## config.mk

```make
export PLATFORM = ihp-sg13g2
export DESIGN_NAME = fifo_tx_sender
export DESIGN_NICKNAME = d
export VERILOG_FILES = /design/src/rtl/fifo_pkg.sv /design/src/rtl/fifo_tx_sender_ack_timer.sv /design/src/rtl/fifo_tx_sender.sv
export SDC_FILE = /design/constraint.sdc
export NUM_CORES = 1
export LEC_CHECK = 0
export BUFFER_PORTS_ARGS = -buffer_cell sg13g2_buf_2
export CAP_MARGIN = 5
export CORE_UTILIZATION = 55
export DETAILED_ROUTE_END_ITERATION = 16
export GPL_TIMING_DRIVEN = 1
export PLACE_DENSITY = 0.81
export SYNTH_ARGS = -nofsm -noshare
export SYNTH_HDL_FRONTEND = slang
export SYNTH_HIERARCHICAL = 1
export SYNTH_SLANG_ARGS = --single-unit
export TNS_END_PERCENT = 50
```

## constraint.sdc

```tcl
create_clock -name clk -period 2.9 [get_ports clk]
set_input_delay 0 -clock clk [delete_from_list [all_inputs] [get_ports clk]]
set_output_delay 0 -clock clk [all_outputs]
set_load 0.01 [all_outputs]
```

## src/rtl/fifo_pkg.sv

```systemverilog
// State encoding and default data width shared by the FIFO sender and receiver.
// Both sides decode the same 3-bit state values, so keep this the single source.
package fifo_pkg;

  localparam int DW_DEFAULT = 8;

  typedef enum logic [2:0] {
    S_IDLE  = 3'd0,
    S_RD    = 3'd1,
    S_FETCH = 3'd2,
    S_REQ   = 3'd3,
    S_GAP   = 3'd4,
    S_ERR   = 3'd5
  } state_t;

endpackage

```

## src/rtl/fifo_tx_sender_ack_timer.sv

```systemverilog
// Ack-wait cycle counter plus retry counter for the FIFO sender.
// expire flags the last waiting cycle; retries_exhausted flags the final allowed retry.
module ack_timer
  import fifo_pkg::*;
#(
  parameter int ACK_TIMEOUT = 16,
  parameter int MAX_RETRY   = 3
) (
  input  logic clk,
  input  logic rst_n,
  input  logic clr,
  input  logic tick,
  input  logic retry_inc,
  output logic expire,
  output logic retries_exhausted
);

  localparam int TW = (ACK_TIMEOUT > 1) ? $clog2(ACK_TIMEOUT) : 1;
  localparam int RW = (MAX_RETRY > 0) ? $clog2(MAX_RETRY + 1) : 1;
  localparam logic [TW-1:0] T_LAST = TW'(ACK_TIMEOUT - 1);
  localparam logic [RW-1:0] R_LAST = RW'(MAX_RETRY);

  logic [TW-1:0] tcnt;
  logic [RW-1:0] rcnt;

  // A retry restarts the wait window, so the gap cycle always begins with tcnt at zero.
  always_ff @(posedge clk or negedge rst_n) begin
    if (!rst_n) begin
      tcnt <= '0;
      rcnt <= '0;
    end else if (clr) begin
      tcnt <= '0;
      rcnt <= '0;
    end else if (retry_inc) begin
      tcnt <= '0;
      rcnt <= rcnt + 1'b1;
    end else if (tick) begin
      tcnt <= tcnt + 1'b1;
    end
  end

  assign expire            = (tcnt == T_LAST);
  assign retries_exhausted = (rcnt == R_LAST);

endmodule

```

## src/rtl/fifo_tx_sender.sv

```systemverilog
// Read-side sender: pops one FIFO word at a time and holds it on tx_data/tx_valid until acked.
// Missing acks trigger bounded re-presentation, then a sticky error until err_clr.
module fifo_tx_sender
  import fifo_pkg::*;
#(
  parameter int DW          = DW_DEFAULT,
  parameter int ACK_TIMEOUT = 16,
  parameter int MAX_RETRY   = 3,
  parameter int CW          = 16
) (
  input  logic          clk,
  input  logic          rst_n,
  input  logic          fifo_empty,
  input  logic [DW-1:0] fifo_rd_data,
  output logic          fifo_rd_en,
  output logic [DW-1:0] tx_data,
  output logic          tx_valid,
  input  logic          ack,
  input  logic          err_clr,
  output logic          err,
  output logic          busy,
  output logic [CW-1:0] xfer_count
);

  state_t state, state_nxt;
  logic   expire, exhausted;
  logic   tmr_clr, tmr_tick, tmr_retry, err_set;

  ack_timer #(
    .ACK_TIMEOUT(ACK_TIMEOUT),
    .MAX_RETRY  (MAX_RETRY)
  ) u_ack_timer (
    .clk              (clk),
    .rst_n            (rst_n),
    .clr              (tmr_clr),
    .tick             (tmr_tick),
    .retry_inc        (tmr_retry),
    .expire           (expire),
    .retries_exhausted(exhausted)
  );

  always_ff @(posedge clk or negedge rst_n) begin
    if (!rst_n) state <= S_IDLE;
    else        state <= state_nxt;
  end

  always_comb begin
    state_nxt = state;
    tmr_clr   = 1'b0;
    tmr_tick  = 1'b0;
    tmr_retry = 1'b0;
    err_set   = 1'b0;
    case (state)
      S_IDLE:  if (!fifo_empty) state_nxt = S_RD;
      S_RD:    state_nxt = S_FETCH;
      S_FETCH: begin
        tmr_clr   = 1'b1;
        state_nxt = S_REQ;
      end
      S_REQ: begin
        // Ack takes priority over an expiry landing in the same cycle.
        if (ack) begin
          state_nxt = S_IDLE;
        end else if (expire) begin
          if (exhausted) begin
            err_set   = 1'b1;
            state_nxt = S_ERR;
          end else begin
            tmr_retry = 1'b1;
            state_nxt = S_GAP;
          end
        end else begin
          tmr_tick = 1'b1;
        end
      end
      S_GAP:   state_nxt = S_REQ;
      S_ERR:   if (err_clr) state_nxt = S_IDLE;
      default: state_nxt = S_IDLE;
    endcase
  end

  assign fifo_rd_en = (state == S_RD);
  assign tx_valid   = (state == S_REQ);
  assign busy       = (state != S_IDLE);

  // FIFO data is valid in S_FETCH, one cycle after the pop strobe.
  always_ff @(posedge clk or negedge rst_n) begin
    if (!rst_n) begin
      tx_data    <= '0;
      err        <= 1'b0;
      xfer_count <= '0;
    end else begin
      if (state == S_FETCH) tx_data <= fifo_rd_data;
      if (err_set) err <= 1'b1;
      else if (state == S_ERR && err_clr) err <= 1'b0;
      if (state == S_REQ && ack) xfer_count <= xfer_count + 1'b1;
    end
  end

endmodule

```

==> run metrics, run 1 <==
Worst Path Required=2980 ps; crit path to=u_ack_timer/tcnt[3]; number of H-tree levels=3; cell area power density=394 nW/µm²; CP delay by family, top=simple AND/OR/NAND/NOR gates; # IOs=41; Clock Skew=2.44 ps; distinct cell type count after synthesis=27; WL Metal3=2050 µm; clock-pin slew on the worst setup and hold paths=40 ps; FP Rows=18; first-pass GRT wire length=7910 µm; #FFs+latches synth=34; CP Cell Sequence=nand3b_1 > or2_2 > nor2_1 > nand4_1 > xor2_1 > nor3_2; DR vias/cell=5.76; share of layout cells above drive strength 1=0.261; Metal4 Wirelength=204 µm; Final Util=0.733; most common cell after layout, fill and taps aside=buf_2; TritonCTS clock tree=built; compound-gate portion of the synthesized area=0.0315; CP max stage delay=270 ps; synth top area cells=dfrbpq_1 59%, xnor2_1 5.7%, xor2_1 5.7%, mux2_1 5.1%, nand2_1 3.3%; commonest non-fill, non-tap cells in the layout=40 x buf_2, 34 x dfrbpq_1, 13 x nand2_1; largest area contributor in the netlist=dfrbpq_1; Tap Count=0; largest net degree at the start of global routing=9; Worst-Skew Late Latency=210 ps; CTS max path bufs=2; Port Buffers=40; mapped cell area=2820 µm²; critical path class=flop to flop; WL/cell=24.5 µm; Starting DRT DRC Count=82; Reg2Reg Depth=6; reg-to-reg endpoint=u_ack_timer/tcnt[3]; Cell Area, Placed=3200 µm²; slack of the critical path=1490 ps; final wirelength=5060 µm; Post-Layout Inst Area=3540 µm²; CP Capture Type=flop; Worst EP arrival=1500 ps; RD Place Congestion=0.508; mux contribution to synthesized area=0.0514; Least-Margin Pin Slew=254 ps; Hold Crit Class=input pin to flop; Finished Layout Cells=207; die area=11400 µm²; Core ar.=4830 µm²; max-fanout violation count=0; xor/xnor share of the synthesized area=0.113; status=completed; Worst Setup Start Kind=flop; flop2flop setup slack=1490 ps; Crit-path slowest cell=nand3b_1; final hold viol count=0; clock buffer count from CTS=9; post-layout minimum cycle time=1410 ps; Total Power=1.39 mW; # setup viols final=0; Hold Path Origin=err_clr; ANT nets after route=0; Antenna Diode Count=0; Critical R2R Launch=state[1]; Syn Inst Count=137; Peak Freq=707 MHz; Layout Nets=216; slew margin rel.=0.899; 1st-pass router iterations=4; hpwl dp=3780 µm; fraction of the mapped netlist area in simple logic gates=0.192; Resize count post-CTS=0; period utilization=0.487; Metal2 WL=2810 µm; Starting Density=0.584; initial antenna violation count=0; ys flop type=dfrbpq_1; GRT Total Usage=0.0655; count of final max-slew check failures=0; largest family of logic cells by synthesized area=simple AND/OR/NAND/NOR gates; post-synthesis sequential area ratio=0.590; Peak VDD IR=5.03 mV; die width=107 µm; Overflow after GRT=0; pre-CTS WS=1520 ps; Placed Cells=181; CP max FO=8; Die Height=107 µm; leakage power figure=106 nW; RSZ-0062 raised after global routing=no; DRC=0; vias in the first global route=1227; Max-Cap Viols=0; # clock sinks=34; Synth-to-Final Area Change=25.4%; Mapped Nets=150; syn_area_per_cell=20.6 µm²; Yosys warnings=4; clock root cell=buf_4; final setup TNS=0 ps; share of the synthesized area in the top cell type=0.590; via count=1193; Buf/Inv on CP=0; final hold slack=59.4 ps; CP Launch Point=state[1]; Worst path depth=6
## kinds of logic after synthesis
family | count (synthesis)
xor+xnor | 22
mux | 8
compound gates | 9
buf+inv | 8
flops | 34
simple gates | 56
## power by group
part	switching [mW]	total [mW]	internal (mW)
logic	0.153	0.315	0.162
registers	0.0615	0.852	0.791
clock network	0.107	0.227	0.120
## synth_stat cells (2+ instances only)
| master | instances |
|---|---|
| dfrbpq_1 | 34 |
| nand2_1 | 13 |
| xnor2_1 | 11 |
| xor2_1 | 11 |
| mux2_1 | 8 |
| nor2_1 | 7 |
| nor3_1 | 7 |
| inv_1 | 6 |
| nand3_1 | 6 |
| nand4_1 | 5 |
| a21oi_1 | 3 |
| and2_1 | 3 |
| and3_1 | 3 |
| nand2b_1 | 3 |
| o21ai_1 | 3 |
| a22oi_1 | 2 |
| nor4_2 | 2 |
## worst register-to-register path, stage delays in order, from the launching register on
cell and delay [ps]:
dfrbpq_1 260, nand3b_1 270, or2_2 230, nor2_1 160, nand4_1 170, xor2_1 130, nor3_2 70
## final cells by class
class / instances / area, µm²
clock buffer: 9 / 131
timing repair buffer: 57 / 586
clock inverter: 6 / 32.7
sequential: 34 / 1670
inverter: 6 / 32.7
fill: 208 / 1290
multi-input combinational: 95 / 1090
## state kept, by name, summed over array words and instances, names as in the netlist
register          cells
xfer_count           16
tx_data               8
u_ack_timer/tcnt      4
state                 3
u_ack_timer/rcnt      2
err                   1
## what timing repair did
action / CTS / global route
endpoints found under the hold margin: 9 / 2
setup buffers: 0 / 0
hold buffers: 9 / 2
## how the worst min path moves through the flow
stage            endpoint  slack [ps]  depth (start not counted)
2_1_floorplan    state[0]          80                          1
3_3_place_gp     state[0]         170                          2
3_5_place_dp     state[0]         180                          2
4_1_cts        tx_data[0]           2                          2
5_1_grt               err          70                          4
6_report              err          60                          4
## metal layers
layer / share of wire / global-route usage
Metal2: 0.55 / 0.172
Metal3: 0.41 / 0.0962
Metal4: 0.040 / 0.00304
Metal5: 0 / 0
Power figures use the tool's default switching activity.
==> run 2: changes to the inputs <==
CORE_UTILIZATION = 48   (was 55)
PLACE_DENSITY = 0.75   (was 0.81)
clock period = 1.2 ns   (was 2.9 ns; I/O delays follow)
==> run 2 against run 1 <==
  * Sequential power increased by 140%
  * Register-to-register slack got worse by 1400 ps
  * Final cell count increased by 1.9%
  * Largest cell class unchanged
  * Largest power group unchanged
  * Critical endpoint unchanged
  * Die area increased by 9.7%
==> run metrics, run 2 (synthesis results as in run 1) <==
slack of the critical path=84.5 ps (-1400 ps); clock root cell=buf_4; largest net degree at the start of global routing=9 (unchanged); Finished Layout Cells=211 (+1.9%); Critical R2R Launch=state[2]; Placed Cells=186 (+2.8%); # fillers=262 (+26%); Crit-path slowest cell=dfrbpq_1; RD Place Congestion=0.477 (-6.0%); final setup TNS=0 ps (unchanged); die width=112 µm (+4.7%); Worst EP arrival=1200 ps (-300 ps); most common cell after layout, fill and taps aside=buf_2; CP Cell Sequence=nand3b_1 > or2_2 > nor2_2 > nand4_1 > xor2_1 > nor3_2; Synth-to-Final Area Change=26.5%; CP delay by family, top=simple AND/OR/NAND/NOR gates; final hold viol count=0 (unchanged); largest registers=xfer_count x16, tx_data x8, u_ack_timer/tcnt x4; Die Height=112 µm (+4.7%); final wirelength=4850 µm (-4.3%); WL Metal3=2030 µm (-1.3%); count of final max-slew check failures=0 (unchanged); Total Power=3.39 mW (+140%); # IOs=41 (unchanged); vias in the first global route=1215 (-0.98%); Metal2 WL=2770 µm (-1.2%); Starting DRT DRC Count=46 (-44%); Core ar.=5480 µm² (+13%); pre-CTS WS=104 ps (-1410 ps); Starting Density=0.515 (-0.0690); # setup viols final=0 (unchanged); via count=1176 (-1.4%); Hold Crit Class=input pin to async pin; clock-pin slew on the worst setup and hold paths=40 ps (about the same); cell area power density=950 nW/µm² (+140%); hpwl dp=3640 µm (-3.5%); GRT Total Usage=0.0574 (-0.00809); Cell Area, Placed=3240 µm² (+1.4%); FP Rows=19 (+1); period utilization=0.930 (+0.442); Final Util=0.651 (-0.0813); Layout Nets=220 (+1.9%); Comb pwr share=0.237 (+0.011); DRC=0 (unchanged); initial antenna violation count=0 (unchanged); Port Buffers=40 (unchanged); critical path class=flop to flop; ANT nets after route=0 (unchanged); Max-Cap Viols=0 (unchanged); # clock sinks=34 (unchanged); WL/cell=23.0 µm (-6.1%); Antenna Diode Count=0 (unchanged); Overflow after GRT=0 (unchanged); CP max FO=5 (-3); Metal4 Wirelength=49 µm (-76%); leakage power figure=143 nW (+35%); die area=12500 µm² (+9.7%); max-fanout violation count=0 (unchanged); first-pass GRT wire length=7620 µm (-3.7%); number of H-tree levels=3 (unchanged); slew margin rel.=0.909 (+0.0107); switching share of power=0.231 (+0.000614); Post-Layout Inst Area=3570 µm² (+0.82%); Worst Setup Start Kind=flop; Net Sw Power=0.784 mW (+140%); Buf/Inv on CP=0 (unchanged); Clk pwr share=0.164 (about the same); TritonCTS clock tree=built; Worst-Skew Late Latency=220 ps (about the same); status=completed; 1st-pass router iterations=4 (unchanged); sequential power share=0.599 (-0.012); Worst Path Required=1290 ps (-1690 ps); Reg2Reg Depth=6 (unchanged); reg-to-reg endpoint=u_ack_timer/tcnt[3]; commonest non-fill, non-tap cells in the layout=41 x buf_2, 34 x dfrbpq_1, 13 x nand2_1; Tap Count=0 (unchanged); flop2flop setup slack=80 ps (-1400 ps); max reg flops=16 (unchanged); RSZ-0062 raised after global routing=no; final hold slack=14.3 ps (-45.0 ps); CP Capture Type=flop; CP max stage delay=190 ps (-80 ps); Peak Freq=896 MHz (+27%); Least-Margin Pin Slew=227 ps (-26.9 ps); largest register by flop count=xfer_count; CTS max path bufs=2 (unchanged); clock buffer count from CTS=9 (unchanged); Clock Skew=2.80 ps (+0.364 ps); post-layout minimum cycle time=1120 ps (-298 ps); Peak VDD IR=9.17 mV (+82%); DR vias/cell=5.57 (-3.3%); internal power=2.61 mW (+140%); Resize count post-CTS=0 (unchanged); share of layout cells above drive strength 1=0.270 (+0.00927)
run 2: cell types whose count changed in the layout (fill, tap and decap cells not counted), sizes merged:
| cell | previous run | this run |
|---|---|---|
| dlygate4sd3 | 11 | 10 |
| buf | 55 | 60 |
run 2: layer usage:
metal / vias to the layer above / part of all wire / GRT usage
Metal5: - / 0 / 0
Metal4: 0 / 0.010 / 0
Metal3: 15 / 0.42 / 0.0815
Metal2: 519 / 0.57 / 0.158
Metal1: 642 / - / -
run 2: final cells by class:
class | count | area, µm² | area share
timing repair buffer | 61 | 608 | 0.170
clock buffer | 9 | 131 | 0.0366
multi-input combinational | 95 | 1100 | 0.308
clock inverter | 6 | 32.7 | 0.00915
inverter | 6 | 32.7 | 0.00915
sequential | 34 | 1670 | 0.466
run 2: power groups by stage:
stage	registers, mW	clock network (mW)	logic (mW)
3_5_place_dp	2.05	0	0.785
3_3_place_gp	2.04	0	0.770
6_report	2.03	0.558	0.803
2_1_floorplan	2.09	0	0.397
5_1_grt	2.06	0.625	0.882
4_1_cts	2.03	0.576	0.808
run 2: repair_timing:
action                                 CTS  global route
setup endpoints to repair                0             0
hold buffers                            10             0
endpoints found under the hold margin   10             0
setup buffers                            0             0
run 2: how the worst max path moves through the flow:
stage,cells after the start,startpoint,slack (ps),end
after floorplan,7,state[2],-10,u_ack_timer/tcnt[3]
after global placement,5,state[2],170,xfer_count[13]
after detailed placement,6,state[2],100,u_ack_timer/tcnt[3]
after CTS,6,state[2],90,u_ack_timer/tcnt[3]
after global routing,6,state[2],30,u_ack_timer/tcnt[3]
final,6,state[2],80,u_ack_timer/tcnt[3]
run 2: worst register-to-register path: cells and delay by family, from the launching register on:
kind / cells / stage delay (ps)
and+or+nand+nor: 5 / 650
xor gates and xnor gates: 1 / 140
DFF: 1 / 190
==> run 3: changes to the inputs <==
--- a/config.mk
+++ b/config.mk
@@ -11,5 +11,7 @@
 export DETAILED_ROUTE_END_ITERATION = 16
 export GPL_TIMING_DRIVEN = 1
+export HOLD_SLACK_MARGIN = 0.03
 export PLACE_DENSITY = 0.75
+export SETUP_SLACK_MARGIN = 0.4
 export SYNTH_ARGS = -nofsm -noshare
 export SYNTH_HDL_FRONTEND = slang
==> constraint.sdc (replaced) <==
create_clock -name clk -period 1.2 [get_ports clk]
set_input_delay 0.12 -clock clk [delete_from_list [all_inputs] [get_ports clk]]
set_output_delay 0.12 -clock clk [all_outputs]
set_load 0.01 [all_outputs]
==> run 3 against run 2 <==
  * Worst hold slack better by 53 ps
  * Via count up 7.9%
  * Worst setup slack better by 28 ps
  * Non-clock buffer count up 8
  * Wire length up 11%
  * Final area up 2.7%
  * Flip-flop and latch count unchanged
  * Clock skew up 3.0 ps
  * Critical endpoint is now u_ack_timer/rcnt[1]
  * Sequential power about the same
  * Register-to-register slack better by 30 ps
==> run metrics, run 3 (synthesis results as in run 1) <==
status=completed; Worst Setup Start Kind=flop; Clock Skew=5.82 ps (+3.02 ps); die width=112 µm (unchanged); Hold Crit Class=input pin to flop; RD Place Congestion=0.481 (+0.69%); DRC=0 (unchanged); GRT Total Usage=0.0635 (+0.00608); Metal4 Wirelength=99 µm (+100%); largest net degree at the start of global routing=9 (unchanged); final wirelength=5370 µm (+11%); max reg flops=16 (unchanged); Crit-path slowest cell=dfrbpq_2; FP Rows=19 (unchanged); count of final max-slew check failures=0 (unchanged); # clock sinks=34 (unchanged); Metal3 Usage GRT=0.0902 (+0.00873); largest registers=xfer_count x16, tx_data x8, u_ack_timer/tcnt x4; WL Metal3=2250 µm (+11%); share of layout cells above drive strength 1=0.365 (+0.0952); # IOs=41 (unchanged); period utilization=0.906 (-0.0237); Peak Freq=920 MHz (+2.6%); gr busiest metal=Metal2; die area=12500 µm² (unchanged); first-pass GRT wire length=8520 µm (+12%); Overflow after GRT=0 (unchanged); # fillers=262 (unchanged); Critical R2R Launch=state[2]; grt Metal4 use=0 (unchanged); Metal2 WL=3020 µm (+9.0%); Layout Nets=228 (+3.6%); initial antenna violation count=0 (unchanged); CP Cell Sequence=nand3b_1 > or2_2 > buf_1 > buf_8 > nor2_2 > nand2_2 > xor2_1 > nor2_1; number of H-tree levels=3 (unchanged); GR Util Metal2=0.174 (+0.0166); largest register by flop count=xfer_count; Worst EP arrival=1190 ps (about the same); Cell Area, Placed=3270 µm² (+0.73%); # hold bufs at CTS=0 (-10); vias in the first global route=1298 (+6.8%); Max-Cap Viols=0 (unchanged); final setup TNS=0 ps (unchanged); clock root cell=buf_4; ANT nets after route=0 (unchanged); DR vias/cell=5.79 (+4.0%); Hold Path Origin=fifo_empty; Post-Layout Inst Area=3670 µm² (+2.7%); post-layout minimum cycle time=1090 ps (-28.4 ps); Least-Margin Pin Slew=222 ps (-4.95 ps); # setup viols final=0 (unchanged); Reg2Reg Depth=8 (+2); hpwl dp=4050 µm (+11%); RSZ-0062 raised after global routing=yes; final hold viol count=0 (unchanged); Worst-Skew Late Latency=230 ps (about the same); Hold Path Sink=state[0]; reg-to-reg endpoint=u_ack_timer/rcnt[1]; TritonCTS clock tree=built; Synth-to-Final Area Change=29.9%; via count=1269 (+7.9%); CP max FO=4 (-1); clock-pin slew on the worst setup and hold paths=40 ps (about the same); Port Buffers=40 (unchanged); Worst Path Required=1300 ps (about the same); slew margin rel.=0.911 (+0.00197); clock buffer count from CTS=9 (unchanged); commonest non-fill, non-tap cells in the layout=41 x buf_2, 28 x dfrbpq_1, 22 x buf_1; WL/cell=24.5 µm (+6.8%); Starting DRT DRC Count=53 (+15%); cell area power density=967 nW/µm² (+1.8%); CP max stage delay=190 ps (about the same); Peak VDD IR=13.2 mV (+44%); CP Capture Type=flop; Antenna Diode Count=0 (unchanged); most common cell after layout, fill and taps aside=buf_2; 1st-pass router iterations=4 (unchanged); max-fanout violation count=0 (unchanged); Starting Density=0.515 (unchanged); critical path class=flop to flop; leakage power figure=137 nW (-4.5%); flop2flop setup slack=110 ps (+30 ps); Core ar.=5480 µm² (unchanged); Hold Crit Depth=2; CTS max path bufs=2 (unchanged); Tap Count=0 (unchanged); Die Height=112 µm (unchanged)
run 3: worst max-delay path by stage:
| stage | start | endpoint | cells after the start |
|---|---|---|---|
| after floorplan | state[2] | u_ack_timer/tcnt[3] | 7 |
| after global placement | state[2] | xfer_count[12] | 5 |
| after detailed placement | state[2] | xfer_count[13] | 5 |
| after CTS | state[2] | u_ack_timer/tcnt[3] | 6 |
| after global routing | state[2] | tx_valid | 6 |
| final | state[2] | u_ack_timer/rcnt[1] | 8 |
run 3: metal layers:
| metal | part of all wire | up-vias |
|---|---|---|
| Metal1 | - | 661 |
| Metal2 | 0.56 | 587 |
| Metal3 | 0.42 | 21 |
| Metal4 | 0.018 | 0 |
| Metal5 | 0 | - |
run 3: timing repair:
action	CTS	global route
endpoints found under the setup margin	36	37
resized for setup	11	12
setup buffers	11	6
pin swaps	11	13
run 3: layout make-up:
class	instances	area, µm²	area share
sequential	34	1680	0.457
multi-input combinational	95	1150	0.314
timing repair buffer	69	646	0.176
clock buffer	9	131	0.0356
clock inverter	6	32.7	0.00890
inverter	6	32.7	0.00890
run 3: critical path, delay by kind of cell, from the launching register on:
family / cells / cell delay, ps
flops: 1 / 190
xor+xnor: 1 / 100
simple gates: 5 / 520
buf+inv: 2 / 170
run 3: metrics by stage:
step	power, mW	std cells	setup slack, ps	utilization	hold WS, ps
3_3_place_gp	2.81	187	147	0.596	266
3_5_place_dp	2.85	187	64.5	0.596	275
2_1_floorplan	2.49	137	22.4	-	199
5_1_grt	3.72	219	51.0	0.669	55.2
6_report	3.55	219	113	0.669	67.4
4_1_cts	3.49	213	145	0.648	55.4
run 3: power by group:
part           total, mW  switching [mW]  internal [mW]
registers           2.05           0.126           1.92
logic              0.938           0.444          0.494
clock network      0.562           0.272          0.289
